**src/rtl/inverse_rotation_engine_if.sv**
```systemverilog
// Vertex payload type and the handshake bundle between a vertex source/sink and the inverse rotation engine.
package graphics_type_pkg;
    localparam int unsigned COORD_W = 10;
    localparam int unsigned ANGLE_W = 16;

    typedef struct packed {
        logic signed [COORD_W-1:0] x;
        logic signed [COORD_W-1:0] y;
        logic signed [COORD_W-1:0] z;
    } vertex_3d_t;
endpackage

interface inverse_rotation_engine_if;
    import graphics_type_pkg::*;

    logic                      in_valid;
    logic                      in_ready;
    vertex_3d_t                v_in;
    logic signed [ANGLE_W-1:0] angle_x;
    logic signed [ANGLE_W-1:0] angle_y;
    logic signed [ANGLE_W-1:0] angle_z;
    logic                      out_valid;
    logic                      out_ready;
    vertex_3d_t                v_out;
    logic                      busy;

    modport master (
        output in_valid, v_in, angle_x, angle_y, angle_z, out_ready,
        input  in_ready, out_valid, v_out, busy
    );

    modport slave (
        input  in_valid, v_in, angle_x, angle_y, angle_z, out_ready,
        output in_ready, out_valid, v_out, busy
    );
endinterface

```
**src/rtl/inverse_rotation_engine.sv**
```systemverilog
// Undoes a forward X->Y->Z rotation by rotating Z, Y, X with negated angles,
// one axis per cycle through a single shared 4-multiplier plane rotator.
module inverse_rotation_engine
    import graphics_type_pkg::*;
(
    input  logic                     clk,
    input  logic                     rst_n,
    inverse_rotation_engine_if.slave bus
);

    localparam int unsigned ANG_W  = 8;
    localparam int unsigned PROD_W = 32;
    localparam int unsigned FRAC_W = 8;

    typedef enum logic [2:0] {IDLE, ROT_Z, ROT_Y, ROT_X, DONE} state_e;

    state_e             state_q, state_d;
    vertex_3d_t         work_q, work_d;
    logic [ANG_W-1:0]   ang_x_q, ang_x_d;
    logic [ANG_W-1:0]   ang_y_q, ang_y_d;
    logic [ANG_W-1:0]   ang_z_q, ang_z_d;
    logic               out_valid_q, out_valid_d;
    logic               busy_q, busy_d;

    logic               in_ready_c;
    logic               hs_c;

    logic signed [COORD_W-1:0] p_c, q_c, p_new_c, q_new_c;
    logic signed [COORD_W-1:0] cos_c, sin_c;
    logic        [ANG_W-1:0]   ang_c;
    logic signed [PROD_W-1:0]  p32_c, q32_c, c32_c, s32_c;

    // Upper angle bits carry no information at 256 units per turn.
    logic unused_angle_bits;
    assign unused_angle_bits = ^{bus.angle_x[ANGLE_W-1:ANG_W],
                                 bus.angle_y[ANGLE_W-1:ANG_W],
                                 bus.angle_z[ANGLE_W-1:ANG_W]};

    function automatic logic signed [COORD_W-1:0] cos_lut(input logic [3:0] idx);
        case (idx)
            4'd0:    cos_lut =  10'sd256;
            4'd1:    cos_lut =  10'sd236;
            4'd2:    cos_lut =  10'sd181;
            4'd3:    cos_lut =  10'sd98;
            4'd4:    cos_lut =  10'sd0;
            4'd5:    cos_lut = -10'sd98;
            4'd6:    cos_lut = -10'sd181;
            4'd7:    cos_lut = -10'sd236;
            4'd8:    cos_lut = -10'sd256;
            4'd9:    cos_lut = -10'sd236;
            4'd10:   cos_lut = -10'sd181;
            4'd11:   cos_lut = -10'sd98;
            4'd12:   cos_lut =  10'sd0;
            4'd13:   cos_lut =  10'sd98;
            4'd14:   cos_lut =  10'sd181;
            default: cos_lut =  10'sd236;
        endcase
    endfunction

    assign in_ready_c = (state_q == IDLE) || ((state_q == DONE) && bus.out_ready);
    assign hs_c       = bus.in_valid && in_ready_c;

    // Every axis is the plane rotation p' = p*c - q*s, q' = p*s + q*c on a chosen coordinate pair.
    always_comb begin
        p_c   = work_q.y;
        q_c   = work_q.z;
        ang_c = ang_x_q;
        case (state_q)
            ROT_Z: begin p_c = work_q.x; q_c = work_q.y; ang_c = ang_z_q; end
            ROT_Y: begin p_c = work_q.z; q_c = work_q.x; ang_c = ang_y_q; end
            default: ;
        endcase
        cos_c   = cos_lut(ang_c[7:4]);
        sin_c   = cos_lut(ang_c[7:4] - 4'd4);
        p32_c   = p_c;
        q32_c   = q_c;
        c32_c   = cos_c;
        s32_c   = sin_c;
        p_new_c = COORD_W'((p32_c * c32_c - q32_c * s32_c) >>> FRAC_W);
        q_new_c = COORD_W'((p32_c * s32_c + q32_c * c32_c) >>> FRAC_W);
    end

    // Next-state and working-register update.
    always_comb begin
        state_d     = state_q;
        work_d      = work_q;
        ang_x_d     = ang_x_q;
        ang_y_d     = ang_y_q;
        ang_z_d     = ang_z_q;
        out_valid_d = 1'b0;
        busy_d      = 1'b0;

        case (state_q)
            IDLE: if (hs_c) state_d = ROT_Z;
            ROT_Z: begin
                work_d.x = p_new_c;
                work_d.y = q_new_c;
                state_d  = ROT_Y;
            end
            ROT_Y: begin
                work_d.z = p_new_c;
                work_d.x = q_new_c;
                state_d  = ROT_X;
            end
            ROT_X: begin
                work_d.y = p_new_c;
                work_d.z = q_new_c;
                state_d  = DONE;
            end
            DONE: begin
                if (hs_c)               state_d = ROT_Z;
                else if (bus.out_ready) state_d = IDLE;
            end
            default: state_d = IDLE;
        endcase

        if (hs_c) begin
            work_d  = bus.v_in;
            ang_x_d = ANG_W'(8'd0 - bus.angle_x[ANG_W-1:0]);
            ang_y_d = ANG_W'(8'd0 - bus.angle_y[ANG_W-1:0]);
            ang_z_d = ANG_W'(8'd0 - bus.angle_z[ANG_W-1:0]);
        end

        out_valid_d = (state_d == DONE);
        busy_d      = (state_d != IDLE);
    end

    always_ff @(posedge clk or negedge rst_n) begin
        if (!rst_n) begin
            state_q     <= IDLE;
            work_q      <= '0;
            ang_x_q     <= '0;
            ang_y_q     <= '0;
            ang_z_q     <= '0;
            out_valid_q <= 1'b0;
            busy_q      <= 1'b0;
        end else begin
            state_q     <= state_d;
            work_q      <= work_d;
            ang_x_q     <= ang_x_d;
            ang_y_q     <= ang_y_d;
            ang_z_q     <= ang_z_d;
            out_valid_q <= out_valid_d;
            busy_q      <= busy_d;
        end
    end

    assign bus.in_ready  = in_ready_c;
    assign bus.out_valid = out_valid_q;
    assign bus.v_out     = work_q;
    assign bus.busy      = busy_q;

endmodule

```
**src/flat_wrapper.sv**
```systemverilog
// flat-port wrapper written by rule: the top's interface ports become plain ports
module inverse_rotation_engine_flat import graphics_type_pkg::*;
  (clk, rst_n, bus_in_valid, bus_v_in, bus_angle_x, bus_angle_y, bus_angle_z, bus_out_ready, bus_in_ready, bus_out_valid, bus_v_out, bus_busy);
  inverse_rotation_engine_if bus_i ();
  input  logic clk;
  input  logic rst_n;
  input wire logic [$bits(bus_i.in_valid)-1:0] bus_in_valid;
  input wire logic [$bits(bus_i.v_in)-1:0] bus_v_in;
  input wire logic [$bits(bus_i.angle_x)-1:0] bus_angle_x;
  input wire logic [$bits(bus_i.angle_y)-1:0] bus_angle_y;
  input wire logic [$bits(bus_i.angle_z)-1:0] bus_angle_z;
  input wire logic [$bits(bus_i.out_ready)-1:0] bus_out_ready;
  output wire logic [$bits(bus_i.in_ready)-1:0] bus_in_ready;
  output wire logic [$bits(bus_i.out_valid)-1:0] bus_out_valid;
  output wire logic [$bits(bus_i.v_out)-1:0] bus_v_out;
  output wire logic [$bits(bus_i.busy)-1:0] bus_busy;
  assign bus_i.in_valid = bus_in_valid;
  assign bus_i.v_in = bus_v_in;
  assign bus_i.angle_x = bus_angle_x;
  assign bus_i.angle_y = bus_angle_y;
  assign bus_i.angle_z = bus_angle_z;
  assign bus_i.out_ready = bus_out_ready;
  assign bus_in_ready = bus_i.in_ready;
  assign bus_out_valid = bus_i.out_valid;
  assign bus_v_out = bus_i.v_out;
  assign bus_busy = bus_i.busy;
  inverse_rotation_engine u_core (.clk(clk), .rst_n(rst_n), .bus(bus_i));
endmodule
```
**config.mk**
```make
export PLATFORM = ihp-sg13g2
export DESIGN_NAME = inverse_rotation_engine_flat
export DESIGN_NICKNAME = d
export VERILOG_FILES = /design/src/rtl/inverse_rotation_engine_if.sv /design/src/rtl/inverse_rotation_engine.sv /design/src/flat_wrapper.sv
export SDC_FILE = /design/constraint.sdc
export NUM_CORES = 1
export LEC_CHECK = 0
export ABC_AREA = 1
export BUFFER_PORTS_ARGS = -buffer_cell sg13g2_buf_4
export CAP_MARGIN = 20
export CELL_PAD_IN_SITES_DETAIL_PLACEMENT = 0
export CELL_PAD_IN_SITES_GLOBAL_PLACEMENT = 1
export CORE_MARGIN = 18
export CORE_UTILIZATION = 41
export CTS_CLUSTER_SIZE = 8
export DETAILED_ROUTE_END_ITERATION = 16
export PLACE_DENSITY_LB_ADDON = 0.1
export SLEW_MARGIN = 20
export SYNTH_ARGS = -nofsm -noshare
export SYNTH_HDL_FRONTEND = slang
export SYNTH_SLANG_ARGS = --single-unit
export TNS_END_PERCENT = 30
```
**constraint.sdc**
```tcl
create_clock -name clk -period 4.8 [get_ports clk]
set_input_delay 1.2 -clock clk [delete_from_list [all_inputs] [get_ports clk]]
set_output_delay 1.2 -clock clk [all_outputs]
set_load 0.01 [all_outputs]
```
==> results of run 1 <==
## flip-flops by register name, indices dropped and copies added (netlist names)
signal,cells
u_core.ang_x_q,4
u_core.ang_y_q,4
u_core.ang_z_q,4
u_core.bus.busy,1
u_core.bus.out_valid,1
u_core.bus.v_out,30
u_core.state_q,2
## placed cells by master, fill, tap and decap left out, types with 13 or more instances in the layout
master	count
buf_1	817
nand2_1	579
xnor2_1	391
nor2_1	379
inv_1	353
nand3_1	305
xor2_1	259
a21oi_1	223
nand2_2	204
buf_4	130
o21ai_1	127
nor2b_1	112
nand2b_1	112
buf_2	84
a21o_1	82
nor2_2	68
and2_1	67
buf_8	46
dfrbpq_1	43
a22oi_1	36
inv_2	33
a21oi_2	30
a221oi_1	16
nand2b_2	13
## area by class of cell
cell class,count,area (um2)
fill,5880,43900
timing repair buffer,1078,9710
clock buffer,9,408
sequential,46,2260
multi-input combinational,3061,30900
clock inverter,2,10.9
antenna,4,21.8
inverter,402,2390
## per-layer routing
layer / vias up / routed length (um) / GRT usage (%)
Metal5: - / 36 / 0
Metal4: 8 / 5100 / 0.483
Metal3: 697 / 45900 / 19.2
Metal2: 11200 / 54300 / 27.8
Metal1: 13400 / - / -
## cell families after synthesis
kind of cell | Yosys count | share of synthesized area, %
xor gates and xnor gates | 650 | 25.5
AOI/OAI and AO/OA | 515 | 14.0
and+or+nand+nor | 1894 | 42.3
buffers and inverters | 559 | 12.0
DFF | 46 | 6.09
muxes | 2 | 0.0981
## what timing repair did
item | CTS | global route
pin swaps | 21 | 228
endpoints found under the setup margin | 20 | 27
setup buffers | 30 | 126
gates resized for setup | 24 | 227
gates cloned | 0 | 0
## per-stage QoR
step / instances / hold slack, ns / TNS [ns] / util, %
after detailed placement: 4432 / 0.307 / -3.47 / 47.9
after global routing: 4598 / 0.342 / -5.85 / 51.0
after CTS: 4473 / 0.315 / -0.00446 / 48.8
after floorplan: 3666 / 0.277 / 0 / -
final: 4602 / 0.326 / 0 / 51.0
after global placement: 4432 / 0.302 / -0.960 / 47.9
## worst paths after layout
check,from,to,slack [ns],depth (start not counted)
worst max-delay path,u_core.state_q[1],u_core.bus.v_out[9],0.03,46
worst min-delay path,u_core.ang_y_q[6],u_core.ang_y_q[6],0.33,2
worst max register to register,u_core.state_q[1],u_core.bus.v_out[9],0.03,46
worst min register to register,u_core.ang_y_q[6],u_core.ang_y_q[6],0.33,2
max in group asynchronous,rst_n,u_core.bus.v_out[3],2.73,4
min in group asynchronous,rst_n,u_core.ang_x_q[6],1.23,1
## worst max-delay path, delay by kind of cell, from the launching register on
family                 cells  cell delay [ns]
AO/OA/AOI/OAI              2             0.26
XOR/XNOR                  12             2.05
flip-flops                 1             0.21
buffers and inverters     10             0.73
AND/OR/NAND/NOR           22             1.38
==> key figures, run 1 <==
STA
  • Fin worst setup slack: 0.0301 ns
  • RSZ-0062 raised after global routing: true
  • Final setup skew: 0.00546 ns
  • Hold Vio Cnt, Final: 0
  • Max-fanout violation count: 0
  • Slew HR: 81.8%
  • Max Slew Vio Count: 0
  • Worst Max-Slew Pin Slew: 0.457 ns
  • Finish-stage setup viols: 0
  • Post-route clock period utilization: 99.4%
  • Final min period: 4.77 ns
  • Highest clock rate: 210 MHz

Final layout
  • Area growth syn-to-layout: 23.5%
  • Nets: 4680
  • Design Area, Final: 0.0457 mm2
  • Fraction of layout cells with a size suffix above 1: 14.2%

Clock network
  • CTS root buf: buf_16
  • Sink Count: 46
  • CTS tree: built
  • Clk slew on worst S/H paths: 0.02 ns
  • Clock Latency Late Sink: 0.17 ns
  • H-tree level count: 3
  • Hold buffers post-CTS: 0
  • CTS Buf Count: 9
  • Max Root-Sink Buffers: 2

Worst setup path
  • Crit path arrival time: 4.82 ns
  • WS Path Type: flip-flop to flip-flop
  • Most frequent CP cell: nand2_2
  • Req. time, crit path: 4.85 ns
  • Slowest CP cell: dfrbpq_2
  • Startpoint types: flip-flop
  • Critical Path End Type: flip-flop
  • Crit-path max FO: 4
  • CP max stage delay: 0.21 ns

Floorplan
  • Row count: 79
  • Die area: 0.113 mm2
  • Total core area: 0.0896 mm2
  • Initial Util: 41.3%
  • Tapcells: 0
  • Die Ht: 336 um
  • Die Wd: 336 um
  • IO Pins: 115

Routing
  • DRT Pass-1 Iters: 5
  • Number of nets with antenna violations after detailed routing: 0
  • Final WL: 105 mm
  • Via count: 25300
  • Vias per cell: 5.50
  • First DRT Iteration DRCs: 1529
  • Drt drc: 0
  • WL/cell: 22.9 um

Synth
  • Register area share after synthesis: 6.09%
  • Most used flip-flop cell after synthesis: dfrbpq_1
  • Cell Area, Synth: 0.0370 mm2
  • Flop and latch count out of synthesis: 46
  • Synth warn: 1
  • Post-Syn Area per Cell: 10.1 um2
  • Area leader, netlist: xnor2_1
  • Synth cell types: 36
  • Share of the synthesized area in the top cell type: 15.3%
  • Synth top area cells: xnor2_1, nand2_1, xor2_1
  • Most common cell in the netlist: nand2_1
  • Syn_nets: 3748
  • Synth cell count leaders: nand2_1, nor2_1, xnor2_1
  • Synthesized instance count: 3666

Global route
  • Pin count of the biggest net entering global routing: 9
  • GRT Overall Usage: 11.7%
  • Number of global-route vias before repair: 24000
  • Grt ovf: 0
  • First-pass GRT wire length: 157 mm
  • Initial antenna violation count: 0

Placement
  • Port Buffers: 90
  • DP Area: 0.0429 mm2
  • Pre-CTS WS: -0.276 ns
  • DP HPWL: 90.4 mm
  • GP Congestion: 0.503

Outcome
  • Run status: finished, final reports clean

Run
  • Max-cap viol count: 0

Hold path
  • Worst Hold Class: flip-flop to flip-flop
Power of run 1 is left out: the tool's default activity adds up to more than one toggle a clock period on the data nets, which glitch-free logic cannot reach.
==> run 2, diff against run 1 <==
- CORE_UTILIZATION: 41 -> 25
==> run 2 against run 1 <==
Clock skew decreased by 0.0012 ns; critical path type unchanged; setup slack worse by 0.0059 ns; critical endpoint unchanged; die area is 56% higher; cell count grew 15%; highest routed layer is now Metal4; core utilization is 16 points lower; non-clock buffer count grew 687; via count is 3.5% higher.
==> key figures, run 2 (synthesis results as in run 1) <==
Placement
  • GP Congestion: 0.465 (-7.4%)
  • DP Area: 0.0485 mm2 (+13%)
  • Port Buffers: 90 (unchanged)
  • Pre-CTS WS: -0.292 ns (-0.0160 ns)
  • DP HPWL: 109 mm (+21%)

STA
  • WHS: 0.304 ns (-0.0224 ns)
  • Hold Vio Cnt, Final: 0 (unchanged)
  • Fin worst setup slack: 0.0242 ns (-0.00591 ns)
  • Slew HR: 86.6% (+4.8 points)
  • Max Slew Vio Count: 0 (unchanged)
  • RSZ-0062 raised after global routing: true
  • Worst Max-Slew Pin Slew: 0.336 ns (-0.121 ns)
  • Final setup skew: 0.00429 ns (-0.00117 ns)
  • Highest clock rate: 209 MHz (-0.12%)
  • Post-route clock period utilization: 99.5% (+0.12 points)
  • Max-fanout violation count: 0 (unchanged)
  • Final min period: 4.78 ns (+0.00591 ns)
  • Finish-stage setup viols: 0 (unchanged)

Clock network
  • Clock Latency Late Sink: 0.17 ns (about the same)
  • CTS tree: built
  • H-tree level count: 3 (unchanged)
  • Sink Count: 46 (unchanged)
  • CTS root buf: buf_16
  • Clk slew on worst S/H paths: 0.02 ns (about the same)
  • Max Root-Sink Buffers: 2 (unchanged)
  • Hold buffers post-CTS: 0 (unchanged)
  • CTS Buf Count: 9 (unchanged)

Floorplan
  • IO Pins: 115 (unchanged)
  • Die area: 0.177 mm2 (+56%)
  • Die Ht: 421 um (+25%)
  • Tapcells: 0 (unchanged)
  • Row count: 101 (+28%)
  • Total core area: 0.147 mm2 (+64%)
  • Initial Util: 25.2% (-16 points)
  • Die Wd: 421 um (+25%)

Hold path
  • Worst Hold Class: flip-flop to flip-flop
  • Worst Hold Endpoint: u_core.ang_y_q[6]
  • Hold path depth: 2 (unchanged)
  • Worst Hold Launch: u_core.ang_y_q[6]

Worst setup path
  • End of the worst register-to-register path: u_core.bus.v_out[9]
  • Crit path arrival time: 4.83 ns (about the same)
  • Crit-path max FO: 5 (+1)
  • Most frequent CP cell: nand2_2
  • Reg2reg setup slack: 0.02 ns (about the same)
  • Critical Path End Type: flip-flop
  • CP max stage delay: 0.24 ns (+0.03 ns)
  • Worst reg2reg path depth: 45 (-2.2%)
  • Slowest CP cell: xor2_1
  • Critical R2R Launch: u_core.state_q[1]
  • Startpoint types: flip-flop
  • Req. time, crit path: 4.85 ns (about the same)
  • WS Path Type: flip-flop to flip-flop
  • Worst Setup SP: u_core.state_q[1]

Global route
  • First-pass GRT wire length: 181 mm (+15%)
  • GRT Overall Usage: 8.84% (-2.8 points)
  • Initial antenna violation count: 0 (unchanged)
  • Number of global-route vias before repair: 26400 (+10%)
  • Pin count of the biggest net entering global routing: 9 (unchanged)
  • Grt ovf: 0 (unchanged)

Final layout
  • Fraction of layout cells with a size suffix above 1: 15.2% (+1.0 points)
  • Area growth syn-to-layout: 40.2%
  • Commonest non-fill, non-tap cell in the layout: buf_1
  • Highest-count cells in the layout ignoring fill and taps: buf_1, nand2_1, xnor2_1, nor2_1, inv_1
  • # diodes: 0 (-4)
  • Largest register FFs: 30 (unchanged)
  • Design Area, Final: 0.0519 mm2 (+14%)
  • Nets: 5367 (+15%)
  • Utilization after layout: 35.4% (-16 points)

Routing
  • DRT Pass-1 Iters: 5 (unchanged)
  • First DRT Iteration DRCs: 963 (-37%)
  • Via count: 26200 (+3.5%)
  • Drt drc: 0 (unchanged)
  • Vias per cell: 4.96 (-9.9%)
  • Final WL: 124 mm (+18%)
  • WL/cell: 23.5 um (+2.5%)
  • Number of nets with antenna violations after detailed routing: 0 (unchanged)

Run
  • Max-cap viol count: 0 (unchanged)

Outcome
  • Run status: finished, final reports clean
## run 2: worst max path at each step
stage,depth (start not counted),slack (ns),end
2_1_floorplan,47,0.69,u_core.bus.v_out[19]
3_3_place_gp,45,-0.28,u_core.bus.v_out[18]
3_5_place_dp,49,-0.29,u_core.bus.v_out[19]
4_1_cts,53,-0.003,u_core.bus.v_out[19]
5_1_grt,51,-0.44,u_core.bus.v_out[19]
6_report,45,0.02,u_core.bus.v_out[9]
## run 2: worst max-delay path: cells and delay by family (launching register included)
kind / cells / cell delay (ns)
xor+xnor: 12 / 2.10
flops: 1 / 0.21
buf+inv: 9 / 0.64
simple gates: 22 / 1.48
compound gates: 2 / 0.20
## run 2: timing repair
| item | 4_1_cts | 5_1_grt |
|---|---|---|
| setup buffers | 75 | 129 |
| resized for setup | 77 | 239 |
| cloned | 0 | 0 |
| setup endpoints to repair | 20 | 27 |
| pin swaps | 88 | 275 |
## run 2: area by class of cell
cell class / instances / area (um2)
fillers: 10500 / 94700
flip-flops and latches: 46 / 2260
clock inverters: 2 / 10.9
inverters: 402 / 2390
clock buffers: 9 / 408
repair buffers: 1765 / 15700
multi-input cells: 3061 / 31100
## run 2: per-layer routing
metal	wire [um]	GRT usage [%]	part of all wire, %	up-vias
Metal4	1600	0.00941	1.3	0
Metal1	-	-	-	14800
Metal3	59100	16.0	48	214
Metal2	63300	19.7	51	11200
Metal5	0	0	0	-
## run 2: through the flow
step	std cells	TNS, ns
after global routing	5285	-6.37
after detailed placement	5078	-3.91
after CTS	5163	-0.00261
after global placement	5078	-3.61
final	5285	0
after floorplan	3666	0
Power of run 2 is left out for the same reason.
==> run 3, diff against run 2 <==
- GPL_TIMING_DRIVEN: unset -> 0
==> run 3 against run 2 <==
The flow now finishes with violations (setup timing); routed wire length grew 1.2%; non-clock buffer count decreased by 1012; cell count is 19% lower; clock skew grew 0.0011 ns.
==> key figures, run 3 (synthesis results as in run 1) <==
Outcome
  • Run status: complete, but fails checks
  • Violated checks: setup timing

Global route
  • GRT Overall Usage: 8.92% (+0.089 points)
  • Grt ovf: 0 (unchanged)
  • First-pass GRT wire length: 178 mm (-1.7%)
  • Number of global-route vias before repair: 23700 (-10%)
  • Pin count of the biggest net entering global routing: 9 (unchanged)
  • Initial antenna violation count: 2 (+2)

Worst setup path
  • Crit-path max FO: 8 (+3)
  • Req. time, crit path: 4.84 ns (about the same)
  • Most frequent CP cell: nand3_1
  • Crit path arrival time: 4.99 ns (+0.16 ns)
  • WS Path Type: flip-flop to flip-flop
  • Critical Path End Type: flip-flop
  • Reg2reg setup slack: -0.15 ns (-0.17 ns)
  • Slowest CP cell: xnor2_1
  • Startpoint types: flip-flop
  • CP max stage delay: 0.42 ns (+0.18 ns)
  • Crit path buf inv count: 13 (+4)
  • Worst path top cell family by delay: simple AND/OR/NAND/NOR gates

STA
  • Post-route clock period utilization: 103% (+3.6 points)
  • Finish-stage setup viols: 24 (+24)
  • Final setup skew: 0.00540 ns (+0.00111 ns)
  • Setup TNS: -1.94 ns (-1.94 ns)
  • Fin worst setup slack: -0.150 ns (-0.174 ns)
  • Slew HR: 79.5% (-7.1 points)
  • Final min period: 4.95 ns (+0.174 ns)
  • WHS: 0.306 ns (+0.00253 ns)
  • Highest clock rate: 202 MHz (-3.5%)
  • Max Slew Vio Count: 0 (unchanged)
  • Hold Vio Cnt, Final: 0 (unchanged)
  • Worst Max-Slew Pin Slew: 0.515 ns (+0.178 ns)
  • RSZ-0062 raised after global routing: true
  • Max-fanout violation count: 0 (unchanged)

Final layout
  • # diodes: 0 (unchanged)
  • Highest-count cells in the layout ignoring fill and taps: nand2_1, buf_1, xnor2_1, nor2_1, inv_1
  • Largest register FFs: 30 (unchanged)
  • # fillers: 10600 (+1.3%)
  • Post-route insts no fill: 4273 (-19%)
  • Nets: 4355 (-19%)
  • Utilization after layout: 30.2% (-5.2 points)
  • Commonest non-fill, non-tap cell in the layout: nand2_1
  • Fraction of layout cells with a size suffix above 1: 16.8% (+1.6 points)
  • Area growth syn-to-layout: 19.8%

Routing
  • Via count: 23600 (-9.9%)
  • Vias per cell: 5.53 (+11%)
  • Drt drc: 0 (unchanged)
  • Number of nets with antenna violations after detailed routing: 0 (unchanged)
  • DRT Pass-1 Iters: 5 (unchanged)
  • First DRT Iteration DRCs: 1105 (+15%)
  • WL/cell: 29.4 um (+25%)
  • Final WL: 125 mm (+1.2%)

Clock network
  • Clock Latency Late Sink: 0.17 ns (about the same)
  • Hold buffers post-CTS: 0 (unchanged)
  • H-tree level count: 3 (unchanged)
  • CTS tree: built
  • Sink Count: 46 (unchanged)
  • Max Root-Sink Buffers: 2 (unchanged)
  • CTS root buf: buf_16
  • Clk slew on worst S/H paths: 0.02 ns (about the same)
  • CTS Buf Count: 9 (unchanged)

Floorplan
  • Total core area: 0.147 mm2 (unchanged)
  • Row count: 101 (unchanged)
  • Tapcells: 0 (unchanged)
  • IO Pins: 115 (unchanged)
  • Die Wd: 421 um (unchanged)
  • Die area: 0.177 mm2 (unchanged)
  • Die Ht: 421 um (unchanged)
  • Initial Util: 25.2% (unchanged)

Run
  • Max-cap viol count: 0 (unchanged)

Placement
  • GP Congestion: 0.478 (+2.6%)
  • DP Cell Count: 3859 (-24%)
  • DP HPWL: 107 mm (-1.9%)
  • Port Buffers: 90 (unchanged)

Hold path
  • Worst Hold Class: flip-flop to flip-flop
run 3: final timing paths:
| check | from | endpoint | cells past startpoint |
|---|---|---|---|
| worst max-delay path | u_core.state_q[0] | u_core.bus.v_out[14] | 43 |
| worst min-delay path | u_core.ang_y_q[6] | u_core.ang_y_q[6] | 2 |
| worst max register to register | u_core.state_q[0] | u_core.bus.v_out[14] | 43 |
| worst min register to register | u_core.ang_y_q[6] | u_core.ang_y_q[6] | 2 |
| max in group asynchronous | rst_n | u_core.bus.v_out[22] | 5 |
| min in group asynchronous | rst_n | u_core.bus.v_out[15] | 2 |
run 3: cell type report:
| cell class | count | area, um2 | share of cell area (%) |
|---|---|---|---|
| Multi-Input combinational cell | 3061 | 30900 | 69.8 |
| Timing Repair Buffer | 601 | 6090 | 13.8 |
| Inverter | 402 | 2390 | 5.40 |
| Sequential cell | 46 | 2260 | 5.09 |
| Buffer | 152 | 2240 | 5.04 |
| Clock buffer | 9 | 408 | 0.921 |
| Clock inverter | 2 | 10.9 | 0.0246 |
run 3: repair_timing:
item / CTS / global route
setup buffers: 341 / 77
pin swaps: 226 / 149
endpoints found under the setup margin: 30 / 27
gates resized for setup: 293 / 74
run 3: per-stage QoR:
step	area, um2	setup slack (ns)
after global routing	44300	-0.628
after detailed placement	39000	-1.56
after CTS	43400	-0.0939
final	44300	-0.150
after floorplan	37000	0.688
after global placement	38300	-0.503
run 3: tightest hold or removal path, delay by kind of cell, from the launching register on:
family | cells | cell delay (ns)
buffers and inverters | 1 | 0.04
DFF | 1 | 0.18
AOI/OAI and AO/OA | 1 | 0.06
run 3: per-layer routing:
metal	track usage [%]	wire length, um	share of wire, %	vias to the layer above
Metal1	-	-	-	12700
Metal2	19.7	63400	51	10600
Metal3	15.9	59200	47	294
Metal4	0.362	2680	2.1	9
Metal5	0	144	0.11	-
Power of run 3 is left out for the same reason.
